[config.mk]
export PLATFORM = asap7
export DESIGN_NAME = hazard_control_unit
export DESIGN_NICKNAME = d
export VERILOG_FILES = /design/src/rtl/hazard_pkg.sv /design/src/rtl/sat_counter.sv /design/src/rtl/hazard_control_unit.sv
export SDC_FILE = /design/constraint.sdc
export NUM_CORES = 1
export LEC_CHECK = 0
export CORE_ASPECT_RATIO = 1.2
export CORE_MARGIN = 0.5
export CORE_UTILIZATION = 45
export CORNER = BC
export CTS_BUF_LIST = BUFx4_ASAP7_75t_R
export CTS_CLUSTER_DIAMETER = 30
export DETAILED_ROUTE_END_ITERATION = 8
export DONT_BUFFER_PORTS = 1
export SLEW_MARGIN = 20
export SYNTH_ARGS = -nofsm -noshare
export SYNTH_HDL_FRONTEND = slang
export SYNTH_SLANG_ARGS = --single-unit
[constraint.sdc]
# times in ps, capacitances in fF
create_clock -name clk -period 230 [get_ports clk]
set_input_delay 46 -clock clk [delete_from_list [all_inputs] [get_ports clk]]
set_output_delay 46 -clock clk [all_outputs]
set_load 10 [all_outputs]
[src/rtl/hazard_pkg.sv]
`default_nettype none
// ============================================================================
// Module      : hazard_pkg
// Description : Shared constants, control bundle type and the load-use
//               compare helper for the 5-stage RV32 hazard control unit.
// Contents    : XLEN, REG_X0, FSM state encodings (ST_RUN / ST_FREEZE /
//               ST_ERROR), hazard_ctrl_t control bundle, load_use_hit().
// Revision    : 1.0 - initial release
// ============================================================================
package hazard_pkg;

   localparam int XLEN = 32;

   localparam logic [4:0] REG_X0 = 5'd0;

   // Hazard FSM state encodings.
   localparam logic [1:0] ST_RUN    = 2'd0;
   localparam logic [1:0] ST_FREEZE = 2'd1;
   localparam logic [1:0] ST_ERROR  = 2'd2;

   // All pipeline control strobes produced in one cycle, grouped so that a
   // whole decision can be selected with a single assignment.
   typedef struct packed {
      logic pc_stall;
      logic if_id_stall;
      logic if_id_flush;
      logic id_ex_flush;
      logic pipe_freeze;
      logic pc_redirect;
   } hazard_ctrl_t;

   localparam hazard_ctrl_t CTRL_IDLE   = '{1'b0, 1'b0, 1'b0, 1'b0, 1'b0, 1'b0};
   // Memory wait: hold the PC, IF/ID and everything from ID/EX onwards.
   localparam hazard_ctrl_t CTRL_FREEZE = '{1'b1, 1'b1, 1'b0, 1'b0, 1'b1, 1'b0};
   // Taken branch / jump: kill the two younger instructions, load the PC.
   localparam hazard_ctrl_t CTRL_REDIR  = '{1'b0, 1'b0, 1'b1, 1'b1, 1'b0, 1'b1};
   // Load-use: hold PC and IF/ID one cycle, bubble into ID/EX.
   localparam hazard_ctrl_t CTRL_BUBBLE = '{1'b1, 1'b1, 1'b0, 1'b1, 1'b0, 1'b0};

   // True when the load in EX produces a register the ID instruction reads.
   // x0 is never a real dependency, and an unused source field may hold
   // arbitrary bits, so both are filtered out.
   function automatic logic load_use_hit(
      input logic       mem_to_reg,
      input logic       reg_write,
      input logic [4:0] rd,
      input logic [4:0] rs1,
      input logic       uses_rs1,
      input logic [4:0] rs2,
      input logic       uses_rs2
   );
      logic src_match;
      src_match    = (uses_rs1 && (rs1 == rd)) || (uses_rs2 && (rs2 == rd));
      load_use_hit = mem_to_reg && reg_write && (rd != REG_X0) && src_match;
   endfunction

endpackage : hazard_pkg
`default_nettype wire

[src/rtl/sat_counter.sv]
`default_nettype none
// ============================================================================
// Module      : sat_counter
// Description : Up counter that sticks at all-ones instead of wrapping.
// Ports       : clk   - clock, rising edge
//               rst   - synchronous active-high reset, clears count
//               inc   - add one this cycle (ignored once saturated)
//               count - current value, W bits
// Revision    : 1.0 - initial release
// ============================================================================
module sat_counter #(
   parameter int W = 32
) (
   input  logic         clk,
   input  logic         rst,
   input  logic         inc,
   output logic [W-1:0] count
);

   localparam logic [W-1:0] CNT_MAX = '1;

   always_ff @(posedge clk) begin
      if (rst) begin
         count <= '0;
      end else if (inc && (count != CNT_MAX)) begin
         count <= count + 1'b1;
      end
   end

endmodule : sat_counter
`default_nettype wire

[src/rtl/hazard_control_unit.sv]
`default_nettype none
// ============================================================================
// Module      : hazard_control_unit
// Description : Stall / flush / PC-redirect generation for the 5-stage RV32
//               pipeline. Handles load-use bubbles, EX-resolved redirects
//               and data-memory wait states, with a freeze FSM that raises
//               a sticky fatal flag if memory stays busy too long. Two
//               saturating counters expose stall and flush activity.
// Ports       : clk, rst          - clock, synchronous active-high reset
//               id_rs1/rs2, id_uses_rs1/rs2 - ID source operands
//               ex_rd, ex_reg_write, ex_mem_to_reg - EX destination / load
//               ex_redirect, ex_target - taken branch/jump and its target
//               mem_busy          - MEM stage access not completing
//               pc_stall, if_id_stall, if_id_flush, id_ex_flush,
//               pipe_freeze, pc_redirect, pc_target - pipeline controls
//               mem_timeout_err   - sticky memory timeout flag
//               stall_cycles, flush_events - performance counters
// Revision    : 1.0 - initial release
// ============================================================================
module hazard_control_unit
   import hazard_pkg::*;
#(
   parameter int CNT_W       = 32,
   parameter int MEM_TIMEOUT = 64,
   parameter int TO_W        = 8
) (
   input  logic              clk,
   input  logic              rst,
   input  logic [4:0]        id_rs1,
   input  logic [4:0]        id_rs2,
   input  logic              id_uses_rs1,
   input  logic              id_uses_rs2,
   input  logic [4:0]        ex_rd,
   input  logic              ex_reg_write,
   input  logic              ex_mem_to_reg,
   input  logic              ex_redirect,
   input  logic [XLEN-1:0]   ex_target,
   input  logic              mem_busy,
   output logic              pc_stall,
   output logic              if_id_stall,
   output logic              if_id_flush,
   output logic              id_ex_flush,
   output logic              pipe_freeze,
   output logic              pc_redirect,
   output logic [XLEN-1:0]   pc_target,
   output logic              mem_timeout_err,
   output logic [CNT_W-1:0]  stall_cycles,
   output logic [CNT_W-1:0]  flush_events
);

   localparam logic [TO_W-1:0] BUSY_ONE = TO_W'(1);
   localparam logic [TO_W-1:0] BUSY_MAX = '1;

   logic [1:0]      state;
   logic [1:0]      state_next;
   logic [TO_W-1:0] busy_cnt;
   logic [TO_W-1:0] busy_cnt_next;
   logic [TO_W-1:0] busy_cnt_inc;
   logic            load_use;
   logic            timeout_hit;
   logic            freeze_cycle;
   logic            stall_inc;
   logic            flush_inc;
   hazard_ctrl_t    run_ctrl;
   hazard_ctrl_t    ctrl;

   assign load_use = load_use_hit(ex_mem_to_reg, ex_reg_write, ex_rd,
                                  id_rs1, id_uses_rs1, id_rs2, id_uses_rs2);

   assign busy_cnt_inc = (busy_cnt == BUSY_MAX) ? busy_cnt : busy_cnt + 1'b1;

   // busy_cnt counts FREEZE-state busy cycles only; the RUN entry cycle
   // preloads it with 1, so reaching MEM_TIMEOUT while still busy means
   // MEM_TIMEOUT+1 consecutive busy cycles have been seen.
   if (MEM_TIMEOUT != 0) begin : g_timeout
      localparam logic [TO_W-1:0] TIMEOUT_CNT = TO_W'(MEM_TIMEOUT);
      assign timeout_hit = (busy_cnt == TIMEOUT_CNT);
   end else begin : g_no_timeout
      assign timeout_hit = 1'b0;
   end

   // Decision when memory is not holding the pipe: a redirect kills the
   // younger instructions, including one that would otherwise stall on the
   // load, so it outranks load-use.
   always_comb begin
      run_ctrl = CTRL_IDLE;
      if (ex_redirect) begin
         run_ctrl = CTRL_REDIR;
      end else if (load_use) begin
         run_ctrl = CTRL_BUBBLE;
      end
   end

   always_comb begin
      ctrl          = CTRL_IDLE;
      state_next    = state;
      busy_cnt_next = busy_cnt;
      freeze_cycle  = 1'b0;

      case (state)
         ST_RUN: begin
            if (mem_busy) begin
               // Redirect / load-use are simply not acted on; EX and ID are
               // held, so they are seen again once memory is released.
               ctrl          = CTRL_FREEZE;
               freeze_cycle  = 1'b1;
               state_next    = ST_FREEZE;
               busy_cnt_next = BUSY_ONE;
            end else begin
               ctrl = run_ctrl;
            end
         end
         ST_FREEZE: begin
            if (mem_busy) begin
               ctrl          = CTRL_FREEZE;
               freeze_cycle  = 1'b1;
               busy_cnt_next = busy_cnt_inc;
               if (timeout_hit) begin
                  state_next = ST_ERROR;
               end
            end else begin
               ctrl          = run_ctrl;
               busy_cnt_next = '0;
               state_next    = ST_RUN;
            end
         end
         ST_ERROR: begin
            ctrl = CTRL_FREEZE;
         end
         default: begin
            // Unreachable encoding: return to a known state.
            state_next    = ST_RUN;
            busy_cnt_next = '0;
         end
      endcase

      if (rst) begin
         ctrl         = CTRL_IDLE;
         freeze_cycle = 1'b0;
      end
   end

   assign pc_stall    = ctrl.pc_stall;
   assign if_id_stall = ctrl.if_id_stall;
   assign if_id_flush = ctrl.if_id_flush;
   assign id_ex_flush = ctrl.id_ex_flush;
   assign pipe_freeze = ctrl.pipe_freeze;
   assign pc_redirect = ctrl.pc_redirect;
   assign pc_target   = ctrl.pc_redirect ? ex_target : '0;

   // A bubble is the only id_ex_flush that is not part of a redirect.
   // ERROR cycles are not freeze_cycle, so the counters hold there.
   assign stall_inc = freeze_cycle || (ctrl.id_ex_flush && !ctrl.pc_redirect);
   assign flush_inc = ctrl.pc_redirect;

   always_ff @(posedge clk) begin
      if (rst) begin
         state           <= ST_RUN;
         busy_cnt        <= '0;
         mem_timeout_err <= 1'b0;
      end else begin
         state    <= state_next;
         busy_cnt <= busy_cnt_next;
         if (state_next == ST_ERROR) begin
            mem_timeout_err <= 1'b1;
         end
      end
   end

   sat_counter #(
      .W (CNT_W)
   ) u_stall_cnt (
      .clk   (clk),
      .rst   (rst),
      .inc   (stall_inc),
      .count (stall_cycles)
   );

   sat_counter #(
      .W (CNT_W)
   ) u_flush_cnt (
      .clk   (clk),
      .rst   (rst),
      .inc   (flush_inc),
      .count (flush_events)
   );

endmodule : hazard_control_unit
`default_nettype wire

[asap7_excerpts/config.mk]
# From asap7/config.mk (excerpt)
# A value set with ?= is a default, which the design's own settings replace.
export DONT_USE_CELLS          = *x1p*_ASAP7* *xp*_ASAP7*
export DONT_USE_CELLS          += SDF* ICG*
export IO_PLACER_H             ?= M4
export IO_PLACER_V             ?= M5
export MIN_ROUTING_LAYER       ?= M2
export MIN_CLK_ROUTING_LAYER   ?= M4
export MAX_ROUTING_LAYER       ?= M7
[asap7_excerpts/tech.lef]
# From asap7/lef/asap7_tech_1x_201209.lef (excerpt)
LAYER M2
  TYPE ROUTING ;
  DIRECTION HORIZONTAL ;
  WIDTH 0.018 ;
  PITCH 0.045 0.036 ;
END M2
LAYER M3
  TYPE ROUTING ;
  DIRECTION VERTICAL ;
  PITCH 0.036 ;
  WIDTH 0.018 ;
END M3
LAYER M4
  TYPE ROUTING ;
  DIRECTION HORIZONTAL ;
  PITCH 0.048 ;
  WIDTH 0.024 ;
END M4
LAYER M5
  TYPE ROUTING ;
  DIRECTION VERTICAL ;
  PITCH 0.048 ;
  WIDTH 0.024 ;
END M5
LAYER M6
  TYPE ROUTING ;
  DIRECTION HORIZONTAL ;
  PITCH 0.064 ;
  WIDTH 0.032 ;
END M6
LAYER M7
  TYPE ROUTING ;
  DIRECTION VERTICAL ;
  PITCH 0.064 ;
  WIDTH 0.032 ;
  TYPE ROUTING ;
  DIRECTION VERTICAL ;
END M7
# From asap7/lef/asap7sc7p5t_28_R_1x_220121a.lef (excerpt)
SITE asap7sc7p5t
  CLASS CORE ;
  SIZE 0.054 BY 0.270 ;
END asap7sc7p5t
[asap7_excerpts/setRC.tcl]
# From asap7/setRC.tcl (excerpt)
# kohm/um and fF/um, for estimates until the routed wires are extracted.
set_layer_rc -layer M2 -resistance 4.62311E-02 -capacitance 1.84542E-01
set_layer_rc -layer M3 -resistance 3.63251E-02 -capacitance 1.53955E-01
set_layer_rc -layer M4 -resistance 2.03083E-02 -capacitance 1.89434E-01
set_layer_rc -layer M5 -resistance 1.93005E-02 -capacitance 1.71593E-01
set_layer_rc -layer M6 -resistance 1.18619E-02 -capacitance 1.76146E-01
set_layer_rc -layer M7 -resistance 1.25311E-02 -capacitance 1.47030E-01
set_wire_rc -signal -resistance 3.23151E-02 -capacitance 1.73323E-01
set_wire_rc -clock -resistance 5.13971E-02 -capacitance 1.44549E-01
[asap7_excerpts/cells.lib]
/* Parts of the Liberty data used for synthesis and timing (excerpt, values as in the source).
   Cells: for some kinds of gate, the type with the most instances after synthesis of run 1. It also
   covers part of the worst setup path after synthesis of run 1. Delay tables are given for some
   arcs of that path, cut to the rows and columns near its slews and loads. Where several tables fit
   an arc's edges, the slowest sets its delay; tables that set no delay on this path are left out.
   Units and nominal conditions, the same in each file, are given once. Everything else is left out.
   */
/* asap7/lib/NLDM/asap7sc7p5t_AO_RVT_FF_nldm_211120.lib.gz */
library (asap7sc7p5t_AO_RVT_FF_nldm_211120) {
  delay_model : table_lookup;
  capacitive_load_unit (1,ff);
  leakage_power_unit : "1pW";
  time_unit : "1ps";
  voltage_unit : "1V";
  nom_temperature : 0;
  nom_voltage : 0.77;
  operating_conditions (PVT_0P77V_0C) {
    process : 1;
    temperature : 0;
    voltage : 0.77;
  }
  lu_table_template (delay_template_7x7_x1) {
    variable_1 : input_net_transition;
    variable_2 : total_output_net_capacitance;
  }
  cell (AO21x1_ASAP7_75t_R) {
    area : 0.08748;
    pin (Y) {
      direction : output;
      function : "(A1 * A2) + (B)";
      timing () {
        related_pin : "B";
        timing_sense : positive_unate;
        timing_type : combinational;
        when : "(!A1 * A2)";
        cell_rise (delay_template_7x7_x1) {
          index_1 ("20, 40, 80");
          index_2 ("5.76, 11.52");
          values ( \
            "27.7224, 42.8609", \
            "30.5959, 45.7958", \
            "34.2678, 49.4493" \
          );
        }
      }
    }
    pin (A1) {
      direction : input;
      capacitance : 0.620008;
      rise_capacitance : 0.620008;
      fall_capacitance : 0.611597;
    }
    pin (A2) {
      direction : input;
      capacitance : 0.634173;
      rise_capacitance : 0.634173;
      fall_capacitance : 0.634001;
    }
    pin (B) {
      direction : input;
      capacitance : 0.634463;
      rise_capacitance : 0.626818;
      fall_capacitance : 0.634463;
    }
  }
  cell (AOI21x1_ASAP7_75t_R) {
    area : 0.11664;
    pin (Y) {
      direction : output;
      function : "(!A1 * !B) + (!A2 * !B)";
      timing () {
        related_pin : "B";
        timing_sense : negative_unate;
        timing_type : combinational;
        when : "(A1 * !A2)";
        cell_rise (delay_template_7x7_x1) {
          index_1 ("20, 40, 80");
          index_2 ("5.76, 11.52, 23.04");
          values ( \
            "25.2913, 39.8242, 68.9943", \
            "31.6689, 46.3363, 75.462", \
            "41.2563, 59.0409, 88.1461" \
          );
        }
      }
    }
    pin (A1) {
      direction : input;
      capacitance : 1.23979;
      rise_capacitance : 1.22328;
      fall_capacitance : 1.23979;
    }
    pin (A2) {
      direction : input;
      capacitance : 1.08977;
      rise_capacitance : 1.08884;
      fall_capacitance : 1.08977;
    }
    pin (B) {
      direction : input;
      capacitance : 1.24162;
      rise_capacitance : 1.24162;
      fall_capacitance : 1.23913;
    }
  }
}
/* asap7/lib/NLDM/asap7sc7p5t_INVBUF_RVT_FF_nldm_220122.lib.gz */
library (asap7sc7p5t_INVBUF_RVT_FF_nldm_211120) {
  lu_table_template (delay_template_7x7_x1) {
    variable_1 : input_net_transition;
    variable_2 : total_output_net_capacitance;
  }
  cell (BUFx2_ASAP7_75t_R) {
    area : 0.0729;
    leakage_power () {
      value : 86.9786;
    }
    pin (Y) {
      direction : output;
      function : "A";
      timing () {
        related_pin : "A";
        timing_sense : positive_unate;
        timing_type : combinational;
        cell_rise (delay_template_7x7_x1) {
          index_1 ("20, 40, 80");
          index_2 ("5.76, 11.52");
          values ( \
            "23.4934, 31.2509", \
            "27.2907, 35.1222", \
            "32.3042, 40.0777" \
          );
        }
        cell_fall (delay_template_7x7_x1) {
          index_1 ("5, 10, 20");
          index_2 ("2.88, 5.76, 11.52, 23.04");
          values ( \
            "15.6055, 19.421, 26.363, 39.8217", \
            "17.2451, 21.0313, 27.9712, 41.4448", \
            "20.3794, 24.1683, 31.066, 44.5322" \
          );
        }
      }
    }
    pin (A) {
      direction : input;
      capacitance : 0.577042;
      rise_capacitance : 0.577042;
      fall_capacitance : 0.576706;
    }
  }
  cell (INVx1_ASAP7_75t_R) {
    area : 0.04374;
    leakage_power () {
      value : 32.6162;
    }
    pin (Y) {
      direction : output;
      function : "!A";
    }
    pin (A) {
      direction : input;
      capacitance : 0.683716;
      rise_capacitance : 0.683678;
      fall_capacitance : 0.683716;
    }
  }
}
/* asap7/lib/NLDM/asap7sc7p5t_SIMPLE_RVT_FF_nldm_211120.lib.gz */
library (asap7sc7p5t_SIMPLE_RVT_FF_nldm_250407) {
  cell (AND2x2_ASAP7_75t_R) {
    area : 0.08748;
    cell_leakage_power : 91.3895;
    leakage_power () {
      value : 91.3895;
    }
    pin (Y) {
      direction : output;
      function : "(A * B)";
    }
    pin (A) {
      direction : input;
      capacitance : 0.565527;
      rise_capacitance : 0.565527;
      fall_capacitance : 0.554236;
    }
    pin (B) {
      direction : input;
      capacitance : 0.577011;
      rise_capacitance : 0.576139;
      fall_capacitance : 0.577011;
    }
  }
  cell (OR3x1_ASAP7_75t_R) {
    area : 0.08748;
    cell_leakage_power : 72.8067;
    leakage_power () {
      value : 72.8067;
    }
    pin (Y) {
      direction : output;
      function : "(A) + (B) + (C)";
    }
    pin (A) {
      direction : input;
      capacitance : 0.653695;
      rise_capacitance : 0.653695;
      fall_capacitance : 0.652467;
    }
    pin (B) {
      direction : input;
      capacitance : 0.613187;
      rise_capacitance : 0.60146;
      fall_capacitance : 0.613187;
    }
    pin (C) {
      direction : input;
      capacitance : 0.646268;
      rise_capacitance : 0.633163;
      fall_capacitance : 0.646268;
    }
  }
}
/* asap7/lib/NLDM/asap7sc7p5t_SEQ_RVT_FF_nldm_220123.lib */
library (asap7sc7p5t_SEQ_RVT_FF_nldm_220123) {
  cell (DFFHQNx1_ASAP7_75t_R) {
    area : 0.2916;
    leakage_power () {
      value : 150.698;
    }
    pin (QN) {
      direction : output;
      function : "IQN";
    }
    pin (CLK) {
      direction : input;
      capacitance : 0.52201;
      rise_capacitance : 0.517449;
      fall_capacitance : 0.52201;
    }
    pin (D) {
      direction : input;
      capacitance : 0.62135;
      rise_capacitance : 0.62135;
      fall_capacitance : 0.619256;
    }
    ff (IQN,IQNN) {
      clocked_on : "CLK";
      next_state : "!D";
    }
  }
}
* Yosys cells after proc, flatten, opt, wreduce, memory -nomap -nowiden
Cells that the tools add are included.
** Storage, ports and cells
- Logic and storage cells :: 52
- Input port bits :: 55
- Output and inout port bits :: 103
- Bits in registers :: 75
** Cells by class
- Bitwise operators :: 1
- Add/subtract/negate cells :: 3
- Muxes and demuxes :: 17
- Eq/ne operators :: 11
- Reduce and logical (&&, ||, !) cells :: 15
** Operators with widths (count)
- adder 32 x 1 -> 32 bit, second input constant :: 2
- inequality test 32 bit, second input constant :: 2
- 2-to-1 mux 32 bit :: 1
- 2-to-1 mux 6 bit :: 4
- 2-to-1 mux 8 bit :: 3
- case mux 8 bit (3 select lines) :: 1
- case mux 6 bit (2 select lines) :: 1
- equality test 5 bit :: 2
- adder 8 x 1 -> 8 bit, second input constant :: 1
- equality test 8 x 7 -> 1 bit, second input constant :: 1
- equality test 8 bit, second input constant :: 1
- logical AND 1 bit :: 8
- 2-to-1 mux 2 bit :: 3
- case mux 2 bit (3 select lines) :: 1
- nonzero test 5 bit :: 1
- equality test 2 bit, second input constant :: 2
- 2-to-1 mux 1 bit :: 3
- inequality test 3 bit, second input constant :: 1
- AND reduction 3 bit :: 1
- equality test 2 x 1 -> 1 bit, second input constant :: 1
- logical NOT 2 bit :: 1
- logical OR 1 bit :: 2
- inequality test 2 bit, second input constant :: 1
- OR reduction 2 bit :: 1
- 2 further kinds :: 2

* Logic depth before layout (Yosys ltp)
Gate-level depths: netlist of run 1.
- Word-level depth :: 13
- Depth in mapped cells :: 9
- Gate-level depth less buffers :: 6

* Modules after synthesis
From an unflattened synthesis of run 1, not the netlist that was laid out.
** Unflattened totals
- Cells, all modules :: 532
- Area total of the unflattened synthesis :: 64.968 µm²
** By module, submodules not included
- sat_counter :: instances 2, cells an instance 198, seq. area each 9.331 µm², area an instance 24.903 µm²
- hazard_control_unit :: instances 1, cells an instance 136, seq. area each 3.208 µm², area an instance 15.163 µm²

* Worst setup path after synthesis of run 1
OpenSTA, ideal clock, no wires.
- Kind :: input to output
- Start point :: input rst
- End point :: output pc_stall
- Slack :: -26.1 ps
- Stages on the path :: 5
- Buffers on the path :: 3
- Data required time :: 184.0 ps
- Arrival time :: 210.1 ps
- Cell sequence :: BUFx2 > BUFx2 > AOI21x1 > AO21x1 > BUFx2
** On the way
- Word-level cells in the longest chain between the ends :: 1
** RTL lines
- start: declaration :: RTL line hazard_control_unit.sv:28 : input logic rst,
- 2-to-1 mux 6 bit :: RTL line hazard_control_unit.sv:137 : if (rst) begin
- end: declaration :: RTL line hazard_control_unit.sv:39 : output logic pc_stall,
No other way between the ends.

* Final worst setup path of run 1
- Start point :: register state[1]
- End point :: output pc_target[20]
** On the way
- Word-level cells in the longest chain between the ends :: 5
- Elaborated cells between the ends (all ways) :: 7
- Classes of those cells :: eq/ne (2); mux (3); reduce/logical (2)
** RTL lines
- start: declaration :: RTL line hazard_control_unit.sv:54 : logic [1:0] state;
- start signal: assignment :: RTL line hazard_control_unit.sv:162 : state <= state_next;
- equality test 2 x 1 -> 1 bit or logical NOT 2 bit (tied branches) :: RTL line hazard_control_unit.sv:100 : case (state)
- OR reduction 2 bit (no source line)
- case mux 6 bit (2 select lines) (*) :: RTL line hazard_control_unit.sv:100
- 2-to-1 mux 6 bit (*) :: RTL line hazard_control_unit.sv:137
- 2-to-1 mux 32 bit (*) :: RTL line hazard_control_unit.sv:149 : assign pc_target = ctrl.pc_redirect ? ex_target : '0;
- end: declaration :: RTL line hazard_control_unit.sv:45 : output logic [XLEN-1:0] pc_target,
Every way passes the cells marked *; elsewhere a longest branch is shown, timed or not.

* Cells and area after synthesis of run 1, for the excerpt's cell types
** Instances and area
- INVx1 :: count 86, total area 3.762 µm²
- DFFHQNx1 :: count 75, total area 21.870 µm²
- AND2x2 :: count 47, total area 4.112 µm²
- OR3x1 :: count 38, total area 3.324 µm²
- BUFx2 :: count 35, total area 2.552 µm²
- AO21x1 :: count 25, total area 2.187 µm²
- AOI21x1 :: count 16, total area 1.866 µm²
- other types (28) :: count 240, total area 28.096 µm²
- total :: count 562, total area 67.768 µm²

* Worst setup path after synthesis of run 1, arc by arc
OpenSTA, ideal clock, no wires.
** Start of the path
- Kind :: input to output
- Arrival at the input port :: 46.0 ps
** Arcs
- BUFx2 :: pins A -> Y, edges fall -> fall, slew at the input 0.0 ps, fanout 7, output load 4.12 fF, cell delay 15.6 ps, arrival at the output 61.6 ps
- BUFx2 :: pins A -> Y, edges fall -> fall, slew at the input 13.4 ps, fanout 10, output load 9.67 fF, cell delay 26.8 ps, arrival at the output 88.4 ps
- AOI21x1 :: pins B -> Y, edges fall -> rise, slew at the input 26.7 ps, fanout 2, output load 10.63 fF, cell delay 39.8 ps, arrival at the output 128.2 ps
- AO21x1 :: pins B -> Y, edges rise -> rise, slew at the input 67.0 ps, fanout 2, output load 10.58 fF, cell delay 45.8 ps, arrival at the output 173.9 ps
- BUFx2 :: pins A -> Y, edges rise -> rise, slew at the input 64.8 ps, fanout 1, output load 10.00 fF, cell delay 36.1 ps, arrival at the output 210.1 ps
** End of the path
- Arrival time :: 210.1 ps
- Data required time :: 184.0 ps
- Slack :: -26.1 ps

==> flow_summary_export.csv, run 1 <==
group,metric,value,unit
outcome,outcome,"finished, final reports clean",
yosys,synthCells,562,
clock_tree,cts_tree,"built",
floorplan,io_pins,158,
job,drv_cap,0,
worst_setup_path,cp_data_required_time,184,ps
place,dp_hpwl,1070,um
grt,gr-max-usage-layer,"M2",
yosys,avgSynthCellArea,0.121,sq um
worst_setup_path,worstPathMaxFanout,30,
detailed_routing,antenna_left,0,
finish,nFillCells,815,
timing,hold_slack,5.61,ps
clock_tree,htreeDepth,3,
grt,first_global_vias,5063,
grt,track_usage,0.101,
finish,antenna_cells,0,
worst_setup_path,cp.arrival,179,ps
grt,grt_overflow,0,
grt,grt_use_m2,0.208,
floorplan,dieArea,176,sq um
worst_setup_path,crit_family,"simple AND/OR/NAND/NOR gates",
worst_setup_path,cp-end-kind,"output port",
worst_setup_path,max_stage_delay,41,ps
worst_setup_path,cp-start-kind,"flip-flop",
pwr,p_per_area,11400,nW/um^2
timing,min_period,225,ps
clock_tree,clk_path_buf_depth,2,
pwr,totalPowerFinal,0.911,mW
timing,tns,0,ps
grt,grt_max_degree,52,
grt,m4_usage,0.0362,
clock_tree,cts_buffers,9,
floorplan,rows,49,
timing,max_slew_margin,0.659,
pwr,vdd.ir_drop.worst,5.16,mV
floorplan,initial_core_util,0.460,
timing,hold_viol,0,
detailed_routing,wl_per_cell,2.01,um
place,port_buffers,0,
finish,multi_input_area,41.6,sq um
timing,setup_viol_count_final,0,
finish,final_net_count,675,
finish,areaGrowthSynthToFinish,18.1,%
detailed_routing,drt-initial-drc-count,86,
finish,drive_gt1_frac,0.376,
clock_tree,cts_root_buf,"BUFx4",
yosys,ys_seq_area_frac,0.323,
yosys,synth_seq_cells,75,
place,gp_congestion,0.545,
floorplan,die_y,14.4,um
clock_tree,cts_sinks,75,
worst_setup_path,critical-path-slowest-cell,"DFFHQNx1",
floorplan,coreArea,147,sq um
yosys,synth_nets,617,
timing,fin_skew,3.54,ps
floorplan,fp.dieW,12.2,um
finish,layout.cells.non_filler,723,
detailed_routing,dr_total_vias,5156,
detailed_routing,firstDrtPassIters,3,
yosys,ys_warn_count,1,
timing,worstMarginPinSlew,109,ps
finish,register_area,21.9,sq um
yosys,async_flop_share,0,
yosys,ys.flop_type,"DFFHQNx1",
yosys,syn_area,67.8,sq um
clock_tree,clock_latency,48,ps
timing,fin_crit_sh,0.976,
worst_setup_path,worstSetupPathType,"reg2out",
min_path,worstHoldPathType,"in2reg",
place,dp.cells,699,
detailed_routing,drc_errors,0,
grt,grt_pass1_wl,2340,um
pwr,p_leak,57.6,nW
timing,max_freq,4.45,GHz
timing,maxSlewViolCount,0,
detailed_routing,totalWireLength,1450,um
timing,rsz0062_at_grt,"yes",
worst_setup_path,path_buf_inv,1,
grt,use_m3,0.205,
worst_setup_path,r2r_setup_slack,6,ps
worst_setup_path,crit_chain,"AND4x2 > BUFx12f > AND2x4",
detailed_routing,vias_per_cell,7.13,
yosys,ys_types,35,
clock_tree,clk_pin_slew_worst_paths,18,ps
## registers in the layout (all words and copies together) (netlist names)
name               flops
u_flush_cnt.count     32
u_stall_cnt.count     32
busy_cnt               8
state                  2
mem_timeout_err        1
## repair_timing
action	4_1_cts	5_1_grt
gates resized for setup	41	4
hold buffers	1	0
gates cloned	0	0
pin swaps	1	6
endpoints found under the hold margin	7	0
endpoints found under the setup margin	37	38
setup buffers	2	5
## through the flow
| stage | instance area [sq um] | utilization | setup WS (ps) |
|---|---|---|---|
| final | 80.0 | 0.544 | 5.48 |
| after global routing | 80.0 | 0.544 | -1.42 |
| after CTS | 79.5 | 0.540 | 1.08 |
| after detailed placement | 75.5 | 0.513 | -2.44 |
| after global placement | 75.5 | 0.513 | -0.494 |
| after floorplan | 68.5 | - | -25.5 |
## where the power goes
| group | internal [mW] | switching, mW | leakage (nW) |
|---|---|---|---|
| logic | 0.0438 | 0.0705 | 44.2 |
| registers | 0.492 | 0.00252 | 12.4 |
| clock network | 0.124 | 0.178 | 1.07 |
| total | 0.660 | 0.251 | 57.6 |
## worst register-to-register path: cells and delay by family, from the launching register on
family / cells / stage delay [ps]
AO/OA/AOI/OAI: 1 / 10
AND/OR/NAND/NOR: 4 / 145
buffers and inverters: 1 / 21
flip-flops: 1 / 40
## area by class of cell
cell class | instances | area share
timing repair buffer | 86 | 0.104
multi-input combinational | 362 | 0.520
sequential | 75 | 0.274
tap | 98 | 0.0357
inverter | 86 | 0.0477
clock inverter | 5 | 0.00437
clock buffer | 11 | 0.0140
## cells in the final DEF (no fill, tap or decap), types with 3 or more instances in the layout
| cell type | netlist | routed |
|---|---|---|
| BUFx4 | 0 | 11 |
| XNOR2x2 | 18 | 18 |
| AO21x1 | 25 | 22 |
| DFFHQNx1 | 75 | 74 |
| OA21x2 | 10 | 10 |
| AND2x2 | 47 | 15 |
| OR2x2 | 11 | 11 |
| OA211x2 | 5 | 5 |
| BUFx3 | 0 | 74 |
| AO21x2 | 1 | 4 |
| OR4x1 | 26 | 24 |
| OAI21x1 | 15 | 15 |
| INVx3 | 0 | 4 |
| AOI21x1 | 16 | 16 |
| AND2x4 | 0 | 32 |
| AO31x2 | 13 | 13 |
| INVx1 | 86 | 84 |
| AND4x1 | 10 | 9 |
| OR4x2 | 4 | 6 |
| NOR2x1 | 30 | 30 |
| AND3x1 | 27 | 27 |
| NAND2x2 | 0 | 3 |
| OR3x1 | 38 | 37 |
| NAND2x1 | 17 | 14 |
| BUFx6f | 4 | 8 |
| AND5x1 | 14 | 12 |
| OR5x1 | 15 | 15 |
## final timing paths
check / start / cells after the start / to
max: state[1]$_SDFF_PP0_ / 3 / pc_target[20]
min: rst / 2 / busy_cnt[5]$_SDFFE_PP0P_
max reg2reg: u_flush_cnt.count[11]$_SDFFE_PP0P_ / 6 / u_flush_cnt.count[28]$_SDFFE_PP0P_
min reg2reg: u_stall_cnt.count[18]$_SDFFE_PP0P_ / 1 / u_stall_cnt.count[18]$_SDFFE_PP0P_
## cell usage after synthesis (all sizes together), types with 16 or more instances
cell | count | share of area
DFFHQN | 75 | 0.32
AOI21 | 16 | 0.028
AND3 | 28 | 0.036
INV | 86 | 0.056
OR3 | 41 | 0.054
XNOR2 | 18 | 0.043
NOR2 | 30 | 0.039
AO21 | 26 | 0.034
AND2 | 47 | 0.061
BUF | 39 | 0.046
OR4 | 30 | 0.046
NAND2 | 17 | 0.022
## routing by layer
layer  part of all wire  routed length, um
M2                 0.36                522
M3                 0.49                717
M4                0.092                133
M5                0.054                 78
M6                    0                  0
M7                    0                  0
## logic make-up after synthesis
group	share of synthesized area
AO/OA/AOI/OAI	0.178
XOR/XNOR	0.0426
flip-flops	0.323
AND/OR/NAND/NOR	0.355
buffers and inverters	0.102
Power figures use the tool's default switching activity.
==> run 2: changes to the inputs <==
PLACE_DENSITY = 0.63   (was default)
TNS_END_PERCENT = 50   (was default)
==> run 2 against run 1 <==
  * The run now ends with setup timing unresolved
  * Fmax shrank 2.6%
  * Die area unchanged
  * Setup slack worse by 6.1 ps
  * Worst hold slack got worse by 0.31 ps
==> flow_summary_export.csv, run 2 (synthesis results as in run 1) <==
group,metric,value,unit
worst_setup_path,crit_family,"simple AND/OR/NAND/NOR gates",
grt,grt_use_m2,0.207,
grt,grt_max_degree,52,
worst_setup_path,cp_num_cells,3,
worst_setup_path,cp_data_required_time,184,ps
timing,max_freq,4.34,GHz
grt,track_usage,0.102,
floorplan,rows,49,
floorplan,dieArea,176,sq um
detailed_routing,antenna_left,0,
worst_setup_path,r2r_setup_slack,4,ps
grt,m4_usage,0.0382,
finish,top_regs,"u_flush_cnt.count: 32 flops, u_stall_cnt.count: 32 flops, busy_cnt: 8 flops",
pwr,p_int,0.648,mW
clock_tree,cts_root_buf,"BUFx4",
timing,fin_skew,2.70,ps
detailed_routing,m4_length,142,um
timing,setup_viol_count_final,8,
worst_setup_path,worstPathMaxFanout,8,
clock_tree,cts_sinks,75,
detailed_routing,drt-initial-drc-count,147,
place,port_buffers,0,
pwr,p_sw_frac,0.273,
worst_setup_path,cp.arrival,185,ps
clock_tree,cts_tree,"built",
timing,tns,-1.84,ps
grt,grt_pass1_wl,2360,um
timing,fin_crit_sh,1.00,
floorplan,die_y,14.4,um
finish,areaGrowthSynthToFinish,19.0,%
detailed_routing,dr_total_vias,5228,
floorplan,io_pins,158,
finish,final_cell_mix,"84 x INVx1, 82 x BUFx3, 73 x DFFHQNx1",
place,dp_hpwl,1100,um
finish,fin_util,0.548,
worst_setup_path,startpoint,"state[1]$_SDFF_PP0_",
pwr,sequentialPowerShare,0.555,
detailed_routing,wl_m3,736,um
worst_setup_path,critical-path-slowest-cell,"DFFHQNx2",
clock_tree,cts_buffers,9,
worst_setup_path,endpoint,"pc_target[23]",
finish,final_common_cell,"INVx1",
min_path,worstHoldPathType,"in2reg",
detailed_routing,wl_per_cell,2.01,um
worst_setup_path,cp-start-kind,"flip-flop",
timing,min_period,231,ps
detailed_routing,totalWireLength,1470,um
place,gp_congestion,0.542,
timing,max_slew_margin,0.675,
floorplan,fp.dieW,12.2,um
pwr,switchingPower,0.243,mW
worst_setup_path,cp-end-kind,"output port",
finish,antenna_cells,0,
grt,grt_overflow,0,
pwr,clkPwrFrac,0.315,
detailed_routing,m2_length,531,um
timing,fin_ws,-0.591,ps
worst_setup_path,reg2reg_to,"u_stall_cnt.count[12]$_SDFFE_PP0P_",
outcome,failed_checks,"setup timing",
detailed_routing,drc_errors,0,
grt,first_global_vias,5049,
worst_setup_path,reg2reg_depth,7,
detailed_routing,firstDrtPassIters,3,
timing,worstMarginPinSlew,104,ps
detailed_routing,vias_per_cell,7.14,
clock_tree,htreeDepth,3,
finish,drive_gt1_frac,0.382,
pwr,combPwrFrac,0.130,
worst_setup_path,crit_chain,"AND4x2 > BUFx4 > AND2x4",
job,drv_cap,0,
finish,final_net_count,685,
timing,hold_viol,0,
floorplan,coreArea,147,sq um
timing,maxSlewViolCount,0,
worst_setup_path,timing.rr.start,"u_stall_cnt.count[3]$_SDFFE_PP0P_",
worst_setup_path,worstSetupPathType,"reg2out",
pwr,totalPowerFinal,0.892,mW
pwr,p_leak,58.8,nW
worst_setup_path,path_buf_inv,1,
grt,use_m3,0.216,
grt,gr-max-usage-layer,"M3",
timing,rsz0062_at_grt,"yes",
pwr,p_per_area,11100,nW/um^2
clock_tree,clk_path_buf_depth,2,
clock_tree,clock_latency,47,ps
worst_setup_path,max_stage_delay,48,ps
pwr,vdd.ir_drop.worst,5.92,mV
floorplan,initial_core_util,0.460,
outcome,outcome,"finished with violations",
clock_tree,clk_pin_slew_worst_paths,18,ps
## run 2: area by class of cell
class | count | area [sq um]
Clock inverter | 5 | 0.292
Sequential cell | 75 | 21.9
Multi-Input combinational cell | 362 | 41.4
Fill cell | 805 | 66.5
Tap cell | 98 | 2.86
Clock buffer | 10 | 1.02
Timing Repair Buffer | 96 | 9.33
Inverter | 86 | 3.81
## run 2: worst min path at each step
stage	slack, ps	startpoint	to	cells past startpoint
final	5	rst	busy_cnt[5]$_SDFFE_PP0P_	2
after global routing	4	rst	busy_cnt[5]$_SDFFE_PP0P_	2
after CTS	2	rst	busy_cnt[5]$_SDFFE_PP0P_	2
after detailed placement	39	u_stall_cnt.count[18]$_SDFFE_PP0P_	u_stall_cnt.count[18]$_SDFFE_PP0P_	1
after global placement	39	u_stall_cnt.count[18]$_SDFFE_PP0P_	u_stall_cnt.count[18]$_SDFFE_PP0P_	1
after floorplan	37	busy_cnt[4]$_SDFFE_PP0P_	busy_cnt[4]$_SDFFE_PP0P_	1
## run 2: metal layers
metal  up-vias  share of wire
M3         321           0.50
M7           -              0
M5           0          0.041
M6           0              0
M2        2761           0.36
M1        2062              -
M4          84          0.096
## run 2: repair_timing
item                                    in CTS  in global routing
setup buffers                                4                  3
endpoints found under the hold margin        7                  0
gates resized for setup                     50                  3
cloned                                       2                  1
pin swaps                                   18                 11
hold buffers                                 1                  0
endpoints found under the setup margin      36                 40
## run 2: power by group through the flow
stage | Clock, mW | Sequential [mW] | Combinational (mW)
2_1_floorplan | 0 | 0.513 | 0.103
3_3_place_gp | 0 | 0.513 | 0.102
3_5_place_dp | 0 | 0.513 | 0.102
4_1_cts | 0.284 | 0.495 | 0.116
5_1_grt | 0.299 | 0.495 | 0.119
6_report | 0.281 | 0.495 | 0.116
## run 2: per-stage QoR
stage	hold WS, ps	area, sq um	cells	setup WS [ps]
after floorplan	37.1	68.3	562	-25.6
after global placement	39.1	76.1	708	0.826
after detailed placement	39.2	76.1	708	-0.387
after CTS	2.11	80.5	730	-1.04
after global routing	3.88	80.6	732	-5.83
final	5.30	80.6	732	-0.591
==> run 3: changes to the inputs <==
--- a/config.mk
+++ b/config.mk
@@ -8,3 +8,3 @@
 export CORE_ASPECT_RATIO = 1.2
-export CORE_MARGIN = 0.5
+export CORE_MARGIN = 1.2
 export CORE_UTILIZATION = 45
@@ -15,3 +15,3 @@
 export DONT_BUFFER_PORTS = 1
-export PLACE_DENSITY = 0.63
+export PLACE_DENSITY = 0.61
 export SLEW_MARGIN = 20
==> constraint.sdc (replaced) <==
# times in ps, capacitances in fF
create_clock -name clk -period 260 [get_ports clk]
set_input_delay 13 -clock clk [delete_from_list [all_inputs] [get_ports clk]]
set_output_delay 13 -clock clk [all_outputs]
set_load 10 [all_outputs]
==> run 3 against run 2 <==
  * Die area rose by 22%
  * Via count fell by 5.3%
  * First-iteration DRC count fell by 69%
  * Sequential power fell by 12%
  * Core utilization fell by 6.1 points
  * Sequential share of layout area rose by 3.3 points
  * Largest power group unchanged
  * Power fell by 13%
  * Final cell count fell by 8.9%
  * Clock power fell by 15%
  * Setup slack improved by 5.4 ps
  * Critical endpoint is now u_stall_cnt.count[12]$_SDFFE_PP0P_
  * Sequential cell count did not move
  * The run now ends clean
==> flow_summary_export.csv, run 3 (synthesis results as in run 1) <==
group,metric,value,unit
outcome,outcome,"finished, final reports clean",
timing,rsz0062_at_grt,"no",
grt,grt_pass1_wl,2270,um
clock_tree,cts_root_buf,"BUFx4",
floorplan,dieArea,215,sq um
job,drv_cap,0,
clock_tree,cts_tree,"built",
floorplan,fp.dieW,13.6,um
detailed_routing,drt-initial-drc-count,45,
detailed_routing,vias_per_cell,7.43,
worst_setup_path,path_buf_inv,1,
worst_setup_path,worstPathMaxFanout,21,
finish,nFillCells,775,
grt,grt_max_degree,38,
floorplan,io_pins,158,
pwr,p_leak,45.2,nW
floorplan,initial_core_util,0.460,
timing,hold_viol,0,
pwr,vdd.ir_drop.worst,4.56,mV
worst_setup_path,cp_data_required_time,306,ps
finish,final_common_cell,"INVx1",
clock_tree,htreeDepth,3,
clock_tree,cts_resized,0,
detailed_routing,wl_per_cell,2.20,um
timing,fin_ws,4.86,ps
clock_tree,postCtsSetupRepairBufs,0,
worst_setup_path,critical-path-slowest-cell,"DFFHQNx1",
min_path,worstHoldPathType,"in2reg",
timing,tns,0,ps
worst_setup_path,crit_family,"simple AND/OR/NAND/NOR gates",
clock_tree,cts_hold_buf,3,
timing,hold_slack,3.39,ps
floorplan,rows,49,
worst_setup_path,worstSetupPathType,"reg2reg",
finish,fin_util,0.487,
place,port_buffers,0,
finish,design_area,71.7,sq um
finish,antenna_cells,0,
place,dp_hpwl,1110,um
clock_tree,clk_path_buf_depth,2,
detailed_routing,firstDrtPassIters,3,
worst_setup_path,cp-start-kind,"flip-flop",
detailed_routing,dr_total_vias,4953,
place,gp_congestion,0.528,
grt,grt_overflow,0,
place,placed_area,70.3,sq um
timing,fin_skew,3.22,ps
pwr,p_per_area,10800,nW/um^2
timing,min_period,255,ps
grt,first_global_vias,4726,
finish,register_area,21.9,sq um
place,dp.cells,650,
pwr,totalPowerFinal,0.772,mW
worst_setup_path,cp-end-kind,"flip-flop",
timing,setup_viol_count_final,0,
finish,layout.cells.non_filler,667,
timing,maxSlewViolCount,0,
floorplan,coreArea,147,sq um
finish,top_regs,"u_flush_cnt.count: 32 flops, u_stall_cnt.count: 32 flops, busy_cnt: 8 flops",
worst_setup_path,cp.arrival,301,ps
detailed_routing,antenna_left,0,
clock_tree,cts_sinks,75,
timing,worstMarginPinSlew,140,ps
finish,areaGrowthSynthToFinish,5.79,%
finish,final_net_count,621,
grt,track_usage,0.0811,
timing,max_freq,3.92,GHz
finish,multi_input_area,39.0,sq um
place,dp_slack,6.22,ps
finish,drive_gt1_frac,0.286,
clock_tree,clk_pin_slew_worst_paths,18,ps
worst_setup_path,crit_top_cell,"OR4x2",
detailed_routing,drc_errors,0,
timing,max_slew_margin,0.562,
worst_setup_path,max_stage_delay,46,ps
finish,final_cell_mix,"86 x INVx1, 75 x DFFHQNx1, 47 x AND2x2",
floorplan,die_y,15.8,um
detailed_routing,totalWireLength,1470,um
clock_tree,cts_buffers,9,
worst_setup_path,crit_chain,"OR4x2 > OR4x2 > OR2x2 > OR3x2 > BUFx3 > AND5x1 > AO21x1",
clock_tree,clock_latency,47,ps
timing,fin_crit_sh,0.981,
-- run 3: power by group --
part           switching (mW)  total (mW)  internal [mW]
Sequential            0.00243       0.438          0.436
Combinational          0.0629      0.0942         0.0313
Clock                   0.151       0.240         0.0889
-- run 3: layer usage --
| metal | global-route usage | wire, um | vias up |
|---|---|---|---|
| M1 | - | - | 1934 |
| M2 | 0.164 | 518 | 2639 |
| M3 | 0.163 | 699 | 298 |
| M4 | 0.0356 | 166 | 82 |
| M5 | 0.0341 | 85 | 0 |
| M6 | 0 | 0 | 0 |
| M7 | 0 | 0 | - |
-- run 3: final timing paths --
check | cells past startpoint | startpoint | slack, ps | endpoint
worst max register to register | 7 | u_stall_cnt.count[0]$_SDFFE_PP0P_ | 5 | u_stall_cnt.count[12]$_SDFFE_PP0P_
worst min-delay path | 3 | rst | 3 | u_stall_cnt.count[11]$_SDFFE_PP0P_
worst min register to register | 1 | u_stall_cnt.count[18]$_SDFFE_PP0P_ | 39 | u_stall_cnt.count[18]$_SDFFE_PP0P_
worst max-delay path | 7 | u_stall_cnt.count[0]$_SDFFE_PP0P_ | 5 | u_stall_cnt.count[12]$_SDFFE_PP0P_
-- run 3: area by class of cell --
type / instances / area share
Clock buffer: 9 / 0.0128
Clock inverter: 5 / 0.00407
Inverter: 86 / 0.0525
Multi-Input combinational cell: 362 / 0.544
Sequential cell: 75 / 0.305
Tap cell: 98 / 0.0399
Timing Repair Buffer: 32 / 0.0417
-- run 3: worst reg2reg max path, stage by stage, from the launching register on --
cell	delay [ps]
DFFHQNx1	46
OR4x2	34
OR4x2	35
OR2x2	29
OR3x2	32
BUFx3	27
AND5x1	37
AO21x1	15
